**src/rtl/mc_sequencer.sv**
```systemverilog
// Microcode sequencer: steps {IR, MCPC} through a microcode ROM and enters forced
// BRK_OP sequences on reset and interrupts. Define MC_SEQ_NMI_EN to enable the NMI edge latch.
module mc_sequencer #(
  parameter int IR_W   = 8,
  parameter int MCPC_W = 3,
  parameter int BRK_OP = 0
) (
  input  logic                     clk,
  input  logic                     RST,
  input  logic                     RDY,
  input  logic                     NMI,
  input  logic                     IRQ,
  input  logic                     i_flag,
  input  logic                     mc_end,
  input  logic [IR_W-1:0]          d_in,
  output logic [IR_W+MCPC_W-1:0]   mc_addr,
  output logic                     sync,
  output logic [1:0]               int_kind,
  output logic                     mc_ovf,
  output logic                     o_dbg_state
);

  localparam logic [IR_W-1:0]   L_BRK      = IR_W'(BRK_OP);
  localparam logic [MCPC_W-1:0] L_MCPC_MAX = '1;

  localparam logic [1:0] K_NORMAL = 2'b00;
  localparam logic [1:0] K_RESET  = 2'b01;
  localparam logic [1:0] K_NMI    = 2'b10;
  localparam logic [1:0] K_IRQ    = 2'b11;

  typedef enum logic {ST_INT = 1'b0, ST_EXEC = 1'b1} state_t;

  state_t              r_state;
  logic [IR_W-1:0]     r_ir;
  logic [MCPC_W-1:0]   r_mcpc;
  logic [1:0]          r_kind;

  logic w_nmi_pend;
  logic w_irq_pend;
  logic w_mcpc_max;

`ifdef MC_SEQ_NMI_EN
  logic r_nmi_prev;
  logic r_nmi_pend;
  logic w_nmi_edge;
  logic w_nmi_clear;

  // The edge detector runs regardless of RDY; a fresh edge in the clearing cycle re-arms the latch.
  assign w_nmi_edge  = r_nmi_prev & ~NMI;
  assign w_nmi_clear = RDY & mc_end & r_nmi_pend;

  always_ff @(posedge clk or negedge RST) begin
    if (!RST) begin
      r_nmi_prev <= 1'b1;
      r_nmi_pend <= 1'b0;
    end else begin
      r_nmi_prev <= NMI;
      r_nmi_pend <= (r_nmi_pend & ~w_nmi_clear) | w_nmi_edge;
    end
  end

  assign w_nmi_pend = r_nmi_pend;
`else
  logic w_unused_nmi;
  assign w_unused_nmi = NMI;
  assign w_nmi_pend   = 1'b0;
`endif

  assign w_irq_pend = ~IRQ & ~i_flag;
  assign w_mcpc_max = (r_mcpc == L_MCPC_MAX);

  always_ff @(posedge clk or negedge RST) begin
    if (!RST) begin
      r_state <= ST_INT;
      r_ir    <= L_BRK;
      r_mcpc  <= '0;
      r_kind  <= K_RESET;
    end else if (RDY) begin
      if (mc_end) begin
        r_mcpc <= '0;
        if (w_nmi_pend) begin
          r_ir    <= L_BRK;
          r_state <= ST_INT;
          r_kind  <= K_NMI;
        end else if (w_irq_pend) begin
          r_ir    <= L_BRK;
          r_state <= ST_INT;
          r_kind  <= K_IRQ;
        end else begin
          r_ir    <= d_in;
          r_state <= ST_EXEC;
          r_kind  <= K_NORMAL;
        end
      end else if (w_mcpc_max) begin
        // Runaway row without mc_end: force a fresh fetch, never an interrupt entry.
        r_mcpc  <= '0;
        r_ir    <= d_in;
        r_state <= ST_EXEC;
        r_kind  <= K_NORMAL;
      end else begin
        r_mcpc <= r_mcpc + 1'b1;
      end
    end
  end

  assign mc_addr     = {r_ir, r_mcpc};
  assign sync        = mc_end;
  assign int_kind    = r_kind;
  assign mc_ovf      = RDY & ~mc_end & w_mcpc_max;
  assign o_dbg_state = (r_state == ST_EXEC);

endmodule
```
**config.mk**
```make
export PLATFORM = ihp-sg13g2
export DESIGN_NAME = mc_sequencer
export DESIGN_NICKNAME = d
export VERILOG_FILES = /design/src/rtl/mc_sequencer.sv
export SDC_FILE = /design/constraint.sdc
export NUM_CORES = 1
export LEC_CHECK = 0
export ABC_AREA = 1
export BUFFER_PORTS_ARGS = -buffer_cell sg13g2_buf_2
export CORE_AREA = 20 20 83 86
export CTS_CLUSTER_DIAMETER = 50
export CTS_CLUSTER_SIZE = 7
export DETAILED_ROUTE_END_ITERATION = 10
export DIE_AREA = 0 0 103 106
export SYNTH_ARGS = -nofsm -noshare
export SYNTH_HDL_FRONTEND = slang
export SYNTH_SLANG_ARGS = --single-unit
```
**constraint.sdc**
```tcl
create_clock -name clk -period 0.8 [get_ports clk]
set_input_delay 0.04 -clock clk [delete_from_list [all_inputs] [get_ports clk]]
set_output_delay 0.04 -clock clk [all_outputs]
set_load 0.01 [all_outputs]
```
; Yosys cells after proc, flatten, opt, wreduce, memory -nomap -nowiden
; Cells that the tools add are included.
[word_totals]
word_cells = 25
register_bits = 14
out_inout_bits = 16
input_bits = 15
[classes]
eq_ne = 1
n_addsub = 1
bitwise = 6
n_mux = 11
n_reduce_logical = 2
[op_table]
columns = operator, n
row1 = 8-bit 2-to-1 mux, 3
row2 = 2-bit 2-to-1 mux, 3
row3 = 3-bit 2-to-1 mux, 2
row4 = "3-bit by 1-bit adder with 3-bit output, second input constant", 1
row5 = 1-bit bitwise AND, 3
row6 = "3-bit equality test, second input constant", 1
row7 = 1-bit 2-to-1 mux, 3
row8 = 1-bit NOT, 3
row9 = 2-bit AND reduction, 1
row10 = 2-bit nonzero test, 1

; Depth between registers and ports, before layout
; Gate-level depths: netlist of the first run.
[logic_depth]
word_depth = 4
ltp_mapped = 6
ltp_nobuf = 6

; Worst setup path before layout of the first run
; Ideal clock, no wire load.
[synth_timing]
path_type = flip-flop to flip-flop
startpoint = reg r_mcpc[0]
endpoint = reg r_ir[0]
path_buffers = 0
stages_incl_launch_ff = 7
setup_time_ns = 0.118
period_less_slack_ns = 0.757
path_slack_ns = 0.043
required_time_ns = 0.682
arrival_time_ns = 0.638
path_cell_list = dfrbpq_1 nand2_2 nor2b_2 nand2_2 nand2_2 nand2_1 nand2_1
[synth_between]
elab_chain_cells = 3
[synth_rtl]
columns = item, line
row1 = start: declaration, 35  ; logic [MCPC_W-1:0] r_mcpc;
row2 = start signal: assignment, 101  ; r_mcpc <= r_mcpc + 1'b1;
row3 = 3-bit equality test, 70  ; assign w_mcpc_max = (r_mcpc == L_MCPC_MAX);
row4 = 2-bit nonzero test (no line), --
row5 = 2-bit AND reduction (no line), --
row6 = end signal: assignment, 90  ; r_ir <= d_in;
row7 = end signal: assignment, 97  ; r_ir <= d_in;
row8 = end: declaration, 34  ; logic [IR_W-1:0] r_ir;
; Every way passes these cells.
; A chain may end at the register's enable or synchronous reset.

; Final worst setup path of the first run
[layout_timing]
startpoint = reg r_mcpc[0]
endpoint = reg r_ir[5]
; Same word-level chain as after synthesis.

==> Implementation_results.wiki, run 1 <==
{| class="wikitable"
! Metric !! Value
|-
| Synthesized instance count || 78
|-
| Latest clock arrival within the worst-skew pair || 170 ps
|-
| Starting density of the core || 32.6%
|-
| Worst setup path category || reg2reg
|-
| Outcome || completed
|-
| Detailed Route Iter0 Violations || 21
|-
| Part of the total power dissipated in combinational logic || 20.3%
|-
| Antenna Diode Count || 0
|-
| Max VDD drop || 6.77 mV
|-
| Max-Cap Viols || 0
|-
| Setup crit start kind || register
|-
| Worst Path Max Fanout || 5
|-
| Non-Filler Cell Area, Final || 1610 um^2
|-
| Kind of end point of the critical path || register
|-
| Yosys warns || 1
|-
| Cell-by-cell listing of the critical path || nand2_2 > nor2b_2 > nand2_2 > nand2_2 > buf_1 > nand2_1 > nand2_1
|-
| Setup Slack @ Placement || -7.80 ps
|-
| Drt pass-1 iters || 4
|-
| Proportion of netlist area held by the largest area contributor || 55.7%
|-
| Cell leakage power || 0.143 uW
|-
| Area used by multi-input combinational logic || 492 um^2
|-
| Final setup violation count || 0
|-
| Number of pins with negative max-slew slack in the final report || 0
|-
| Path type of the worst min-delay path || in2reg
|-
| Post-synthesis net count || 93
|-
| Ports placed on the boundary || 31
|-
| Minimum clock period || 760 ps
|-
| Antenna violations before repair || 0
|-
| Clock-pin slew of the registers on the worst-case setup and hold paths || 70 ps
|-
| Internal power || 1350 uW
|-
| Die H || 106 um
|-
| Final estimated routing congestion in global placement || 0.536
|-
| Distinct cell type count after synthesis || 13
|-
| Final #Nets || 139
|-
| Total CTS buffers || 3
|-
| Clk sinks || 14
|-
| Filler cell count || 241
|-
| Pwr/cell area || 1050 nW/um^2
|-
| Buffer type at the clock tree root || sg13g2_buf_2
|-
| Post-detail-place hpwl || 2100 um
|-
| Final setup margin || 39.8 ps
|-
| Width of the chip || 103 um
|-
| Maximum clock path buffer count || 2
|-
| Fraction of power consumed by the clock network || 12.0%
|-
| Data arrival time of the critical path || 820 ps
|-
| Max-fanout violation count || 0
|-
| Rows || 16
|-
| Clock tree from TritonCTS || built
|-
| Largest net degree at the start of global routing || 9
|-
| N_taps || 0
|-
| Seq cells post-synth || 14
|-
| Number of vias after detailed routing || 611
|-
| Via density || 5.01
|-
| Die ar. || 10900 um^2
|-
| Post-Syn Area per Cell || 15.8 um^2
|-
| Fraction of power consumed by sequential logic || 67.7%
|-
| Cell with the largest stage delay on the worst path || sg13g2_dfrbpq_2
|-
| Number of I/O port buffers || 29
|-
| Required time reported for the critical path endpoint || 860 ps
|-
| Biggest area consumer among synthesized cells || sg13g2_dfrbpq_1
|-
| Hold violation total from the final report || 0
|-
| Prevailing post-synth register cell || sg13g2_dfrbpq_1
|-
| Average routed wire per standard cell || 21.5 um
|-
| Vias in the first global route || 659
|-
| Most instantiated library cell after synthesis || sg13g2_nand2_1
|-
| Register Area || 691 um^2
|-
| Switch share || 20.3%
|-
| Wirelength, routed || 2620 um
|-
| Tcrit/Tclk final || 95.0%
|-
| Detailed-route DRC error count || 0
|-
| Overall track demand over capacity in global routing || 3.41%
|-
| Setup clock skew after layout || 4.90 ps
|-
| DP Area || 1530 um^2
|-
| Max Fclk || 1320 MHz
|-
| Part of the Yosys area used for sequential elements || 55.7%
|-
| Most used cell, CP || sg13g2_nand2_2
|-
| Switching power || 344 uW
|-
| Layout cell share with drive strength beyond 1 || 37.7%
|-
| Actual slew at the worst max-slew pin || 163 ps
|-
| First-pass GRT wire length || 4020 um
|-
| Detail Route Antenna Nets || 0
|-
| Post-route setup TNS || 0 ps
|-
| Area inside the core boundary || 3770 um^2
|-
| Longest individual stage delay on the worst path || 210 ps
|-
| Cell Area, Synth || 1230 um^2
|-
| Hold buffers post-CTS || 0
|-
| Biggest area contributors in the synthesized netlist || sg13g2_dfrbpq_1 56%, sg13g2_nand2_1 15%, sg13g2_nand3_1 8.8%, sg13g2_nor2b_1 6.6%, sg13g2_nand2_2 3.5%
|-
| Layout overhead on the synthesized area || 31.1%
|-
| Max-slew headroom || 93.5%
|-
| Total global routing overflow || 0
|-
| Cell types with the highest counts after synthesis || 26 x sg13g2_nand2_1, 14 x sg13g2_dfrbpq_1, 12 x sg13g2_nand3_1, 9 x sg13g2_nor2b_1
|-
| Deepest level of the CTS H-tree || 1
|}
worst max-delay path, delay by kind of cell (launching register included):
family,cells,cell delay (ps)
and+or+nand+nor,6,350
DFF,1,210
buffers and inverters,1,80
power groups by stage:
stage          Clock, uW  Combinational [uW]  Sequential, uW
3_5_place_dp           0                 332            1160
5_1_grt              228                 389            1160
4_1_cts              210                 330            1150
6_report             203                 344            1150
2_1_floorplan          0                 125            1190
3_3_place_gp           0                 325            1160
placed cells by master, fill, tap and decap left out:
cell             Yosys  final
sg13g2_nor3_2        1      1
sg13g2_buf_1         1     10
sg13g2_a21oi_1       3      3
sg13g2_nor2b_1       9      9
sg13g2_nor2b_2       1      1
sg13g2_nand2_2       4      4
sg13g2_nand2_1      26     26
sg13g2_dfrbpq_2      0      3
sg13g2_dfrbpq_1     14     11
sg13g2_inv_1         4      4
sg13g2_nand3_1      12     12
sg13g2_and3_1        1      1
sg13g2_buf_2         0     36
sg13g2_inv_4         1      1
area by class of cell:
| type | count | share of cell area [%] |
|---|---|---|
| clock buffers | 3 | 1.69 |
| inverters | 5 | 2.02 |
| multi-input cells | 57 | 30.4 |
| flip-flops and latches | 14 | 42.8 |
| repair buffers | 43 | 23.0 |
stage by stage:
| step | instances | power [uW] | utilization [%] | hold WS [ps] |
|---|---|---|---|---|
| after floorplan | 78 | 1310 | - | 137 |
| after global placement | 113 | 1480 | 40.7 | 250 |
| after detailed placement | 113 | 1490 | 40.7 | 254 |
| after CTS | 116 | 1690 | 41.4 | 82.1 |
| after global routing | 122 | 1770 | 42.8 | 77.9 |
| final | 122 | 1700 | 42.8 | 84.0 |
flip-flops by register name, indices dropped and copies added (netlist names):
signal / count
int_kind: 2
r_ir: 8
o_dbg_state: 1
r_mcpc: 3
per-layer routing:
layer	wire, um	share of wire, %	vias to the layer above	global-route usage [%]
Metal4	18	0.69	0	0
Metal5	0	0	-	0
Metal1	-	-	348	-
Metal2	1200	46	259	6.94
Metal3	1400	54	4	6.68
path summary, 6_finish.rpt:
kind | startpoint | slack [ps] | cells past startpoint | endpoint
setup reg to reg | r_mcpc[0]$_DFFE_PN0P_ | 40 | 7 | r_ir[5]$_DFFE_PN0P_
min in group asynchronous | RST | 110 | 1 | r_ir[6]$_DFFE_PN0P_
hold reg to reg | int_kind[0]$_DFFE_PN1P_ | 300 | 2 | int_kind[0]$_DFFE_PN1P_
max in group asynchronous | RST | 500 | 2 | r_ir[0]$_DFFE_PN0P_
hold / removal | RDY | 80 | 3 | int_kind[1]$_DFFE_PN0P_
setup / recovery | r_mcpc[0]$_DFFE_PN0P_ | 40 | 7 | r_ir[5]$_DFFE_PN0P_
cells by family after synthesis:
logic type	after synthesis	synth area share, %
compound gates	3	2.21
buf+inv	7	4.42
flops	14	55.7
simple gates	54	37.7
what timing repair did:
action | 4_1_cts | 5_1_grt
setup buffers | 0 | 6
pin swaps | 0 | 0
resized for setup | 1 | 3
endpoints found under the setup margin | 8 | 8
Power figures use the tool's default switching activity.
==> inputs of run 2 (changes only) <==
--- a/config.mk
+++ b/config.mk
@@ -12,6 +12,7 @@
 export CTS_CLUSTER_SIZE = 7
 export DETAILED_ROUTE_END_ITERATION = 10
 export DIE_AREA = 0 0 103 106
+export REMOVE_ABC_BUFFERS = 1
 export SYNTH_ARGS = -nofsm -noshare
 export SYNTH_HDL_FRONTEND = slang
 export SYNTH_SLANG_ARGS = --single-unit
==> constraint.sdc (replaced) <==
create_clock -name clk -period 0.85 [get_ports clk]
set_input_delay 0.0425 -clock clk [delete_from_list [all_inputs] [get_ports clk]]
set_output_delay 0.0425 -clock clk [all_outputs]
set_load 0.01 [all_outputs]
==> run 2 against run 1 <==
  * Sequential power is 6% lower
  * Die area stayed put
  * Critical path depth is 4 lower
  * Combinational power is 15% lower
  * Setup slack better by 36 ps
  * Worst hold slack better by 4.8 ps
  * Flip-flop and latch count stayed put
  * Count of clock-buffer cells in the layout stayed put
  * Wire length is 7.6% lower
  * Core utilization is 1.3 points lower
  * Highest routed layer unchanged
==> Implementation_results.wiki, run 2 (synthesized netlist as in run 1, its figures left out) <==
{| class="wikitable"
! Metric !! Value
|-
| Die H || 106 um (unchanged)
|-
| Via density || 5.06 (was 5.01)
|-
| Final #Nets || 132 (was 139)
|-
| Clk sinks || 14 (unchanged)
|-
| Most common cell after layout, fill and taps aside || sg13g2_buf_2 (unchanged)
|-
| Ports placed on the boundary || 31 (unchanged)
|-
| Drt pass-1 iters || 3 (was 4)
|-
| Required time reported for the critical path endpoint || 810 ps (was 860 ps)
|-
| Number of flip-flops under the largest register name || 8 (unchanged)
|-
| Detailed Route Iter0 Violations || 22 (was 21)
|-
| Metal3 Wirelength || 1340 um (was 1400 um)
|-
| Power consumption || 1570 uW (was 1700 uW)
|-
| Data arrival time of the critical path || 730 ps (was 820 ps)
|-
| Clock tree from TritonCTS || built (unchanged)
|-
| Setup crit start kind || register (unchanged)
|-
| Fraction of power consumed by the clock network || 12.1% (was 12.0%)
|-
| Overall track demand over capacity in global routing || 3.34% (was 3.41%)
|-
| Vias in the first global route || 621 (was 659)
|-
| Part of the total power dissipated in combinational logic || 18.7% (was 20.3%)
|-
| Antenna Diode Count || 0 (unchanged)
|-
| Wirelength, routed || 2420 um (was 2620 um)
|-
| Switching power || 315 uW (was 344 uW)
|-
| Worst setup path category || reg2out (was reg2reg)
|-
| Hold violation total from the final report || 0 (unchanged)
|-
| Minimum clock period || 774 ps
|-
| Antenna violations before repair || 0 (unchanged)
|-
| Number of pins with negative max-slew slack in the final report || 0 (unchanged)
|-
| Starting density of the core || 32.6% (unchanged)
|-
| Metal4 Wirelength || 10 um (was 18 um)
|-
| Pwr/cell area || 1000 nW/um^2 (was 1050 nW/um^2)
|-
| Hold buffers post-CTS || 0 (unchanged)
|-
| Rows || 16 (unchanged)
|-
| Width of the chip || 103 um (unchanged)
|-
| Total global routing overflow || 0 (unchanged)
|-
| Setup clock skew after layout || 3.06 ps (was 4.90 ps)
|-
| Path type of the worst min-delay path || in2reg (unchanged)
|-
| Clock-pin slew of the registers on the worst-case setup and hold paths || 70 ps (about the same)
|-
| Actual slew at the worst max-slew pin || 140 ps (was 163 ps)
|-
| Tcrit/Tclk final || 91.1%
|-
| Detailed-route DRC error count || 0 (unchanged)
|-
| Post-route setup TNS || 0 ps (unchanged)
|-
| Max VDD drop || 14.0 mV (was 6.77 mV)
|-
| Layout overhead on the synthesized area || 27.0% (was 31.1%)
|-
| Max Fclk || 1290 MHz
|-
| Metal2 Wirelength || 1070 um (was 1200 um)
|-
| Startpoint of the tightest hold check path || i_flag (was RDY)
|-
| Maximum clock path buffer count || 2 (unchanged)
|-
| Fraction of power consumed by sequential logic || 69.2% (was 67.7%)
|-
| Area inside the core boundary || 3770 um^2 (unchanged)
|-
| Slack of the worst reg-to-reg path || 80 ps (was 40 ps)
|-
| Number of I/O port buffers || 29 (unchanged)
|-
| R2R cell count || 6 (was 7)
|-
| Worst R2R Start || r_mcpc[2]$_DFFE_PN0P_ (was r_mcpc[0]$_DFFE_PN0P_)
|-
| Total CTS buffers || 3 (unchanged)
|-
| Hold-critical path depth || 4 (was 3)
|-
| Max-Cap Viols || 0 (unchanged)
|-
| Highest-count cells in the layout ignoring fill and taps || 34 x sg13g2_buf_2, 26 x sg13g2_nand2_1, 13 x sg13g2_dfrbpq_1 (was 36 x sg13g2_buf_2, 26 x sg13g2_nand2_1, 12 x sg13g2_nand3_1)
|-
| Switch share || 20.1% (was 20.3%)
|-
| Outcome || completed (unchanged)
|-
| Most flops, register || r_ir (unchanged)
|-
| First-pass GRT wire length || 3920 um (was 4020 um)
|-
| End point of the worst hold path || int_kind[1]$_DFFE_PN0P_ (unchanged)
|-
| Cell leakage power || 0.143 uW (about the same)
|-
| Largest net degree at the start of global routing || 9 (unchanged)
|-
| Post-detail-place hpwl || 2040 um (was 2100 um)
|-
| Worst Path Max Fanout || 4 (was 5)
|-
| Final estimated routing congestion in global placement || 0.534 (was 0.536)
|-
| Latest clock arrival within the worst-skew pair || 170 ps (about the same)
|-
| Detail Route Antenna Nets || 0 (unchanged)
|-
| Deepest level of the CTS H-tree || 1 (unchanged)
|-
| Die ar. || 10900 um^2 (unchanged)
|-
| Max-fanout violation count || 0 (unchanged)
|-
| Number of vias after detailed routing || 582 (was 611)
|-
| Kind of end point of the critical path || output port (was register)
|-
| Max-slew headroom || 94.4% (was 93.5%)
|-
| RSZ-0062 raised after global routing || false
|-
| Buffer type at the clock tree root || sg13g2_buf_2 (unchanged)
|-
| N_taps || 0 (unchanged)
|-
| Average routed wire per standard cell || 21.1 um (was 21.5 um)
|-
| Final setup violation count || 0 (unchanged)
|-
| R2R Path End || r_ir[2]$_DFFE_PN0P_ (was r_ir[5]$_DFFE_PN0P_)
|-
| Internal power || 1250 uW (was 1350 uW)
|-
| Layout cell share with drive strength beyond 1 || 37.4% (was 37.7%)
|}
run 2: changes by cell type in the layout (fill, tap and decap cells not counted):
cell	delta
sg13g2_buf_1	-6
sg13g2_buf_2	-2
sg13g2_dfrbpq_1	+2
sg13g2_dfrbpq_2	-2
sg13g2_buf_4	+1
run 2: how the worst max path moves through the flow:
stage,from,end,slack [ps],depth (start not counted)
final,r_mcpc[2]$_DFFE_PN0P_,mc_ovf,80,3
after global routing,r_mcpc[2]$_DFFE_PN0P_,r_ir[4]$_DFFE_PN0P_,8,6
after CTS,r_mcpc[1]$_DFFE_PN0P_,r_ir[4]$_DFFE_PN0P_,30,6
after detailed placement,r_mcpc[1]$_DFFE_PN0P_,r_ir[2]$_DFFE_PN0P_,40,6
after global placement,r_mcpc[1]$_DFFE_PN0P_,r_ir[3]$_DFFE_PN0P_,70,6
after floorplan,r_mcpc[0]$_DFFE_PN0P_,r_ir[0]$_DFFE_PN0P_,90,6
run 2: layout make-up:
type / instances / area, um^2
clock buffers: 3 / 27.2
fillers: 253 / 2210
inverters: 5 / 32.7
multi-input cells: 57 / 492
flip-flops and latches: 14 / 688
repair buffers: 36 / 325
run 2: power by group through the flow:
stage | sequential [uW] | clock, uW | combinational, uW
3_5_place_dp | 1100 | 0 | 302
2_1_floorplan | 1120 | 0 | 111
4_1_cts | 1080 | 197 | 300
3_3_place_gp | 1100 | 0 | 297
5_1_grt | 1100 | 215 | 333
6_report | 1080 | 190 | 293
run 2: timing repair:
| action | 4_1_cts | 5_1_grt |
|---|---|---|
| setup endpoints to repair | 0 | 9 |
| setup buffers | 0 | 0 |
| resized for setup | 0 | 2 |
run 2: stage by stage:
| step | instances | hold WS [ps] | setup slack, ps | utilization (%) | instance area, um^2 |
|---|---|---|---|---|---|
| final | 115 | 88.7 | 75.5 | 41.4 | 1560 |
| after global placement | 112 | 260 | 65.4 | 40.6 | 1530 |
| after floorplan | 76 | 85.0 | 93.8 | - | 1210 |
| after global routing | 115 | 83.4 | 7.61 | 41.4 | 1560 |
| after CTS | 115 | 86.6 | 30.5 | 41.3 | 1560 |
| after detailed placement | 112 | 261 | 41.0 | 40.6 | 1530 |
run 2: critical path: stages, from the launching register on:
cell and delay [ps]:
sg13g2_dfrbpq_1 230, sg13g2_nor2b_2 140, sg13g2_and3_1 120, sg13g2_buf_2 80
run 2: per-layer routing:
layer | part of all wire (%) | vias to the layer above | GRT usage (%)
Metal2 | 44 | 243 | 6.94
Metal3 | 55 | 6 | 6.45
Metal5 | 0 | - | 0
Metal1 | - | 333 | -
Metal4 | 0.41 | 0 | 0
==> inputs of run 3 (changes only) <==
--- a/config.mk
+++ b/config.mk
@@ -6,12 +6,12 @@
 export NUM_CORES = 1
 export LEC_CHECK = 0
 export ABC_AREA = 1
-export BUFFER_PORTS_ARGS = -buffer_cell sg13g2_buf_2
 export CORE_AREA = 20 20 83 86
 export CTS_CLUSTER_DIAMETER = 50
 export CTS_CLUSTER_SIZE = 7
 export DETAILED_ROUTE_END_ITERATION = 10
 export DIE_AREA = 0 0 103 106
+export DONT_BUFFER_PORTS = 1
 export REMOVE_ABC_BUFFERS = 1
 export SYNTH_ARGS = -nofsm -noshare
 export SYNTH_HDL_FRONTEND = slang
==> run 3 against run 2 <==
  * Clock skew rose by 2.3 ps
  * Critical endpoint is now r_ir[2]$_DFFE_PN0P_
  * Count of clock-buffer cells in the layout did not move
  * Sequential share of layout area grew 6.4 points
  * Wire length up 3.2%
  * Largest cell class unchanged
  * Non-clock buffer count down 24
  * First-iteration DRC count is 86% higher
  * Combinational power decreased by 33%
==> Implementation_results.wiki, run 3 (synthesized netlist as in run 1, its figures left out) <==
{| class="wikitable"
! Metric !! Value
|-
| Final estimated routing congestion in global placement || 0.541 (was 0.534)
|-
| Largest net degree at the start of global routing || 15 (was 9)
|-
| Deepest level of the CTS H-tree || 1 (unchanged)
|-
| Post-CTS Setup Bufs || 0 (unchanged)
|-
| First-pass GRT wire length || 3780 um (was 3920 um)
|-
| Die H || 106 um (unchanged)
|-
| Detailed Route Iter0 Violations || 41 (was 22)
|-
| Data arrival time of the critical path || 860 ps (was 730 ps)
|-
| Tcrit/Tclk final || 93.5% (was 91.1%)
|-
| Max-Cap Viols || 0 (unchanged)
|-
| Number of I/O port buffers || 0 (was 29)
|-
| Clk sinks || 14 (unchanged)
|-
| Die ar. || 10900 um^2 (unchanged)
|-
| Startpoint of the tightest hold check path || mc_end (was i_flag)
|-
| Detail Route Antenna Nets || 0 (unchanged)
|-
| Max-slew headroom || 90.8% (was 94.4%)
|-
| Layout cell share with drive strength beyond 1 || 14.3% (was 37.4%)
|-
| Required time reported for the critical path endpoint || 920 ps (was 810 ps)
|-
| Number of pins with negative max-slew slack in the final report || 0 (unchanged)
|-
| Max Fclk || 1260 MHz (was 1290 MHz)
|-
| Switch share || 20.8% (was 20.1%)
|-
| Worst Path Max Fanout || 8 (was 4)
|-
| Switching power || 312 uW (was 315 uW)
|-
| Fraction of power consumed by sequential logic || 73.4% (was 69.2%)
|-
| Via density || 5.92 (was 5.06)
|-
| Total global routing overflow || 0 (unchanged)
|-
| Latest clock arrival within the worst-skew pair || 180 ps (was 170 ps)
|-
| Worst setup path category || in2reg (was reg2out)
|-
| Average routed wire per standard cell || 27.5 um (was 21.1 um)
|-
| Final #Nets || 108 (was 132)
|-
| N_taps || 0 (unchanged)
|-
| Pwr/cell area || 1100 nW/um^2 (was 1000 nW/um^2)
|-
| Setup crit start kind || input port (was register)
|-
| Total CTS buffers || 3 (unchanged)
|-
| Post-route setup TNS || 0 ps (unchanged)
|-
| Wirelength, routed || 2500 um (was 2420 um)
|-
| Starting density of the core || 32.6% (unchanged)
|-
| Layout overhead on the synthesized area || 10.6% (was 27.0%)
|-
| Outcome || completed (unchanged)
|-
| Final setup violation count || 0 (unchanged)
|-
| Number of vias after detailed routing || 539 (was 582)
|-
| Max VDD drop || 8.88 mV (was 14.0 mV)
|-
| Antenna violations before repair || 0 (unchanged)
|-
| Path type of the worst min-delay path || in2reg (unchanged)
|-
| Final setup margin || 55.1 ps (was 75.5 ps)
|-
| Width of the chip || 103 um (unchanged)
|-
| Post-detail-place hpwl || 1890 um (was 2040 um)
|-
| Setup Slack @ Placement || 39.3 ps (was 41.0 ps)
|-
| Area inside the core boundary || 3770 um^2 (unchanged)
|-
| Part of the total power dissipated in combinational logic || 13.0% (was 18.7%)
|-
| Vias in the first global route || 576 (was 621)
|-
| Launching element of the worst setup path || mc_end (was r_mcpc[2]$_DFFE_PN0P_)
|-
| Internal power || 1190 uW (was 1250 uW)
|-
| Minimum clock period || 795 ps (was 774 ps)
|-
| Overall track demand over capacity in global routing || 3.39% (was 3.34%)
|-
| Ports placed on the boundary || 31 (unchanged)
|-
| Maximum clock path buffer count || 2 (unchanged)
|-
| Clock-pin slew of the registers on the worst-case setup and hold paths || 80 ps (was 70 ps)
|-
| Number of flip-flops under the largest register name || 8 (unchanged)
|-
| Antenna Diode Count || 0 (unchanged)
|-
| Drt pass-1 iters || 4 (was 3)
|-
| Detailed-route DRC error count || 0 (unchanged)
|-
| Most flops, register || r_ir (unchanged)
|-
| Buffer type at the clock tree root || sg13g2_buf_2 (unchanged)
|-
| Highest-count cells in the layout ignoring fill and taps || 26 x sg13g2_nand2_1, 14 x sg13g2_dfrbpq_1, 12 x sg13g2_nand3_1 (was 34 x sg13g2_buf_2, 26 x sg13g2_nand2_1, 13 x sg13g2_dfrbpq_1)
|-
| Kind of end point of the critical path || register (was output port)
|-
| Clock tree from TritonCTS || built (unchanged)
|-
| Cell leakage power || 0.155 uW (was 0.143 uW)
|-
| RSZ-0062 raised after global routing || false (unchanged)
|-
| Worst R2R Start || r_mcpc[0]$_DFFE_PN0P_ (was r_mcpc[2]$_DFFE_PN0P_)
|-
| Setup clock skew after layout || 5.40 ps (was 3.06 ps)
|-
| Hold violation total from the final report || 0 (unchanged)
|-
| Fraction of power consumed by the clock network || 13.6% (was 12.1%)
|-
| Rows || 16 (unchanged)
|-
| Most common cell after layout, fill and taps aside || sg13g2_nand2_1 (was sg13g2_buf_2)
|-
| Actual slew at the worst max-slew pin || 231 ps (was 140 ps)
|-
| Max-fanout violation count || 0 (unchanged)
|}
run 3: changes by cell type in the layout (fill, tap and decap cells not counted):
cell	delta
sg13g2_buf_2	-29
sg13g2_dfrbpq_1	+1
sg13g2_dfrbpq_2	-1
sg13g2_buf_1	+2
sg13g2_dlygate4sd3_1	+3
run 3: what timing repair did:
action | 4_1_cts | 5_1_grt
hold buffers | 3 | 0
setup endpoints to repair | 0 | 8
resized for setup | 0 | 2
hold endpoints to repair | 20 | 0
run 3: path summary, 6_finish.rpt:
kind                                            to  slack [ps]  cells after the start
setup / recovery               r_ir[2]$_DFFE_PN0P_          60                      7
setup reg to reg               r_ir[2]$_DFFE_PN0P_          60                      7
hold / removal               r_mcpc[2]$_DFFE_PN0P_          10                      3
hold reg to reg            int_kind[0]$_DFFE_PN1P_         300                      2
max in group asynchronous      r_ir[6]$_DFFE_PN0P_         210                      2
min in group asynchronous      r_ir[7]$_DFFE_PN0P_         560                      2
run 3: stage by stage:
| stage | util [%] | power [uW] | instances | instance area, um^2 | hold slack, ps |
|---|---|---|---|---|---|
| global placement | 33.6 | 1300 | 83 | 1270 | 85.1 |
| floorplan | - | 1230 | 76 | 1210 | 85.0 |
| detailed placement | 33.6 | 1300 | 83 | 1270 | 85.1 |
| finish | 36.1 | 1500 | 91 | 1360 | 11.4 |
| CTS | 35.6 | 1510 | 89 | 1340 | 12.1 |
| global route | 36.1 | 1560 | 91 | 1360 | 7.22 |
run 3: layout make-up:
type / instances / area, um^2
Fill cell: 252 / 2410
Sequential cell: 14 / 686
Multi-Input combinational cell: 57 / 492
Timing Repair Buffer: 12 / 125
Inverter: 5 / 32.7
Clock buffer: 3 / 27.2
run 3: routing by layer:
layer   GRT usage (%)  vias to the layer above  routed length [um]  part of all wire (%)
Metal1              -                      284                   -                     -
Metal2           6.34                      251                 972                    39
Metal3           7.04                        4                1510                    60
Metal4              0                        0                  19                  0.76
Metal5              0                        -                   0                     0
run 3: power groups by stage:
| stage | Clock [uW] | Sequential [uW] | Combinational [uW] |
|---|---|---|---|
| after global placement | 0 | 1120 | 171 |
| final | 204 | 1100 | 195 |
| after detailed placement | 0 | 1120 | 178 |
| after floorplan | 0 | 1120 | 111 |
| after global routing | 226 | 1110 | 222 |
| after CTS | 208 | 1110 | 196 |
run 3: worst max-delay path, stage by stage:
cell                  delay, ps
sg13g2_dlygate4sd3_1        380
sg13g2_inv_4                 40
sg13g2_nor3_2               110
sg13g2_buf_2                150
sg13g2_nor2b_1               50
sg13g2_nand2_1               40
sg13g2_nand2_1               40
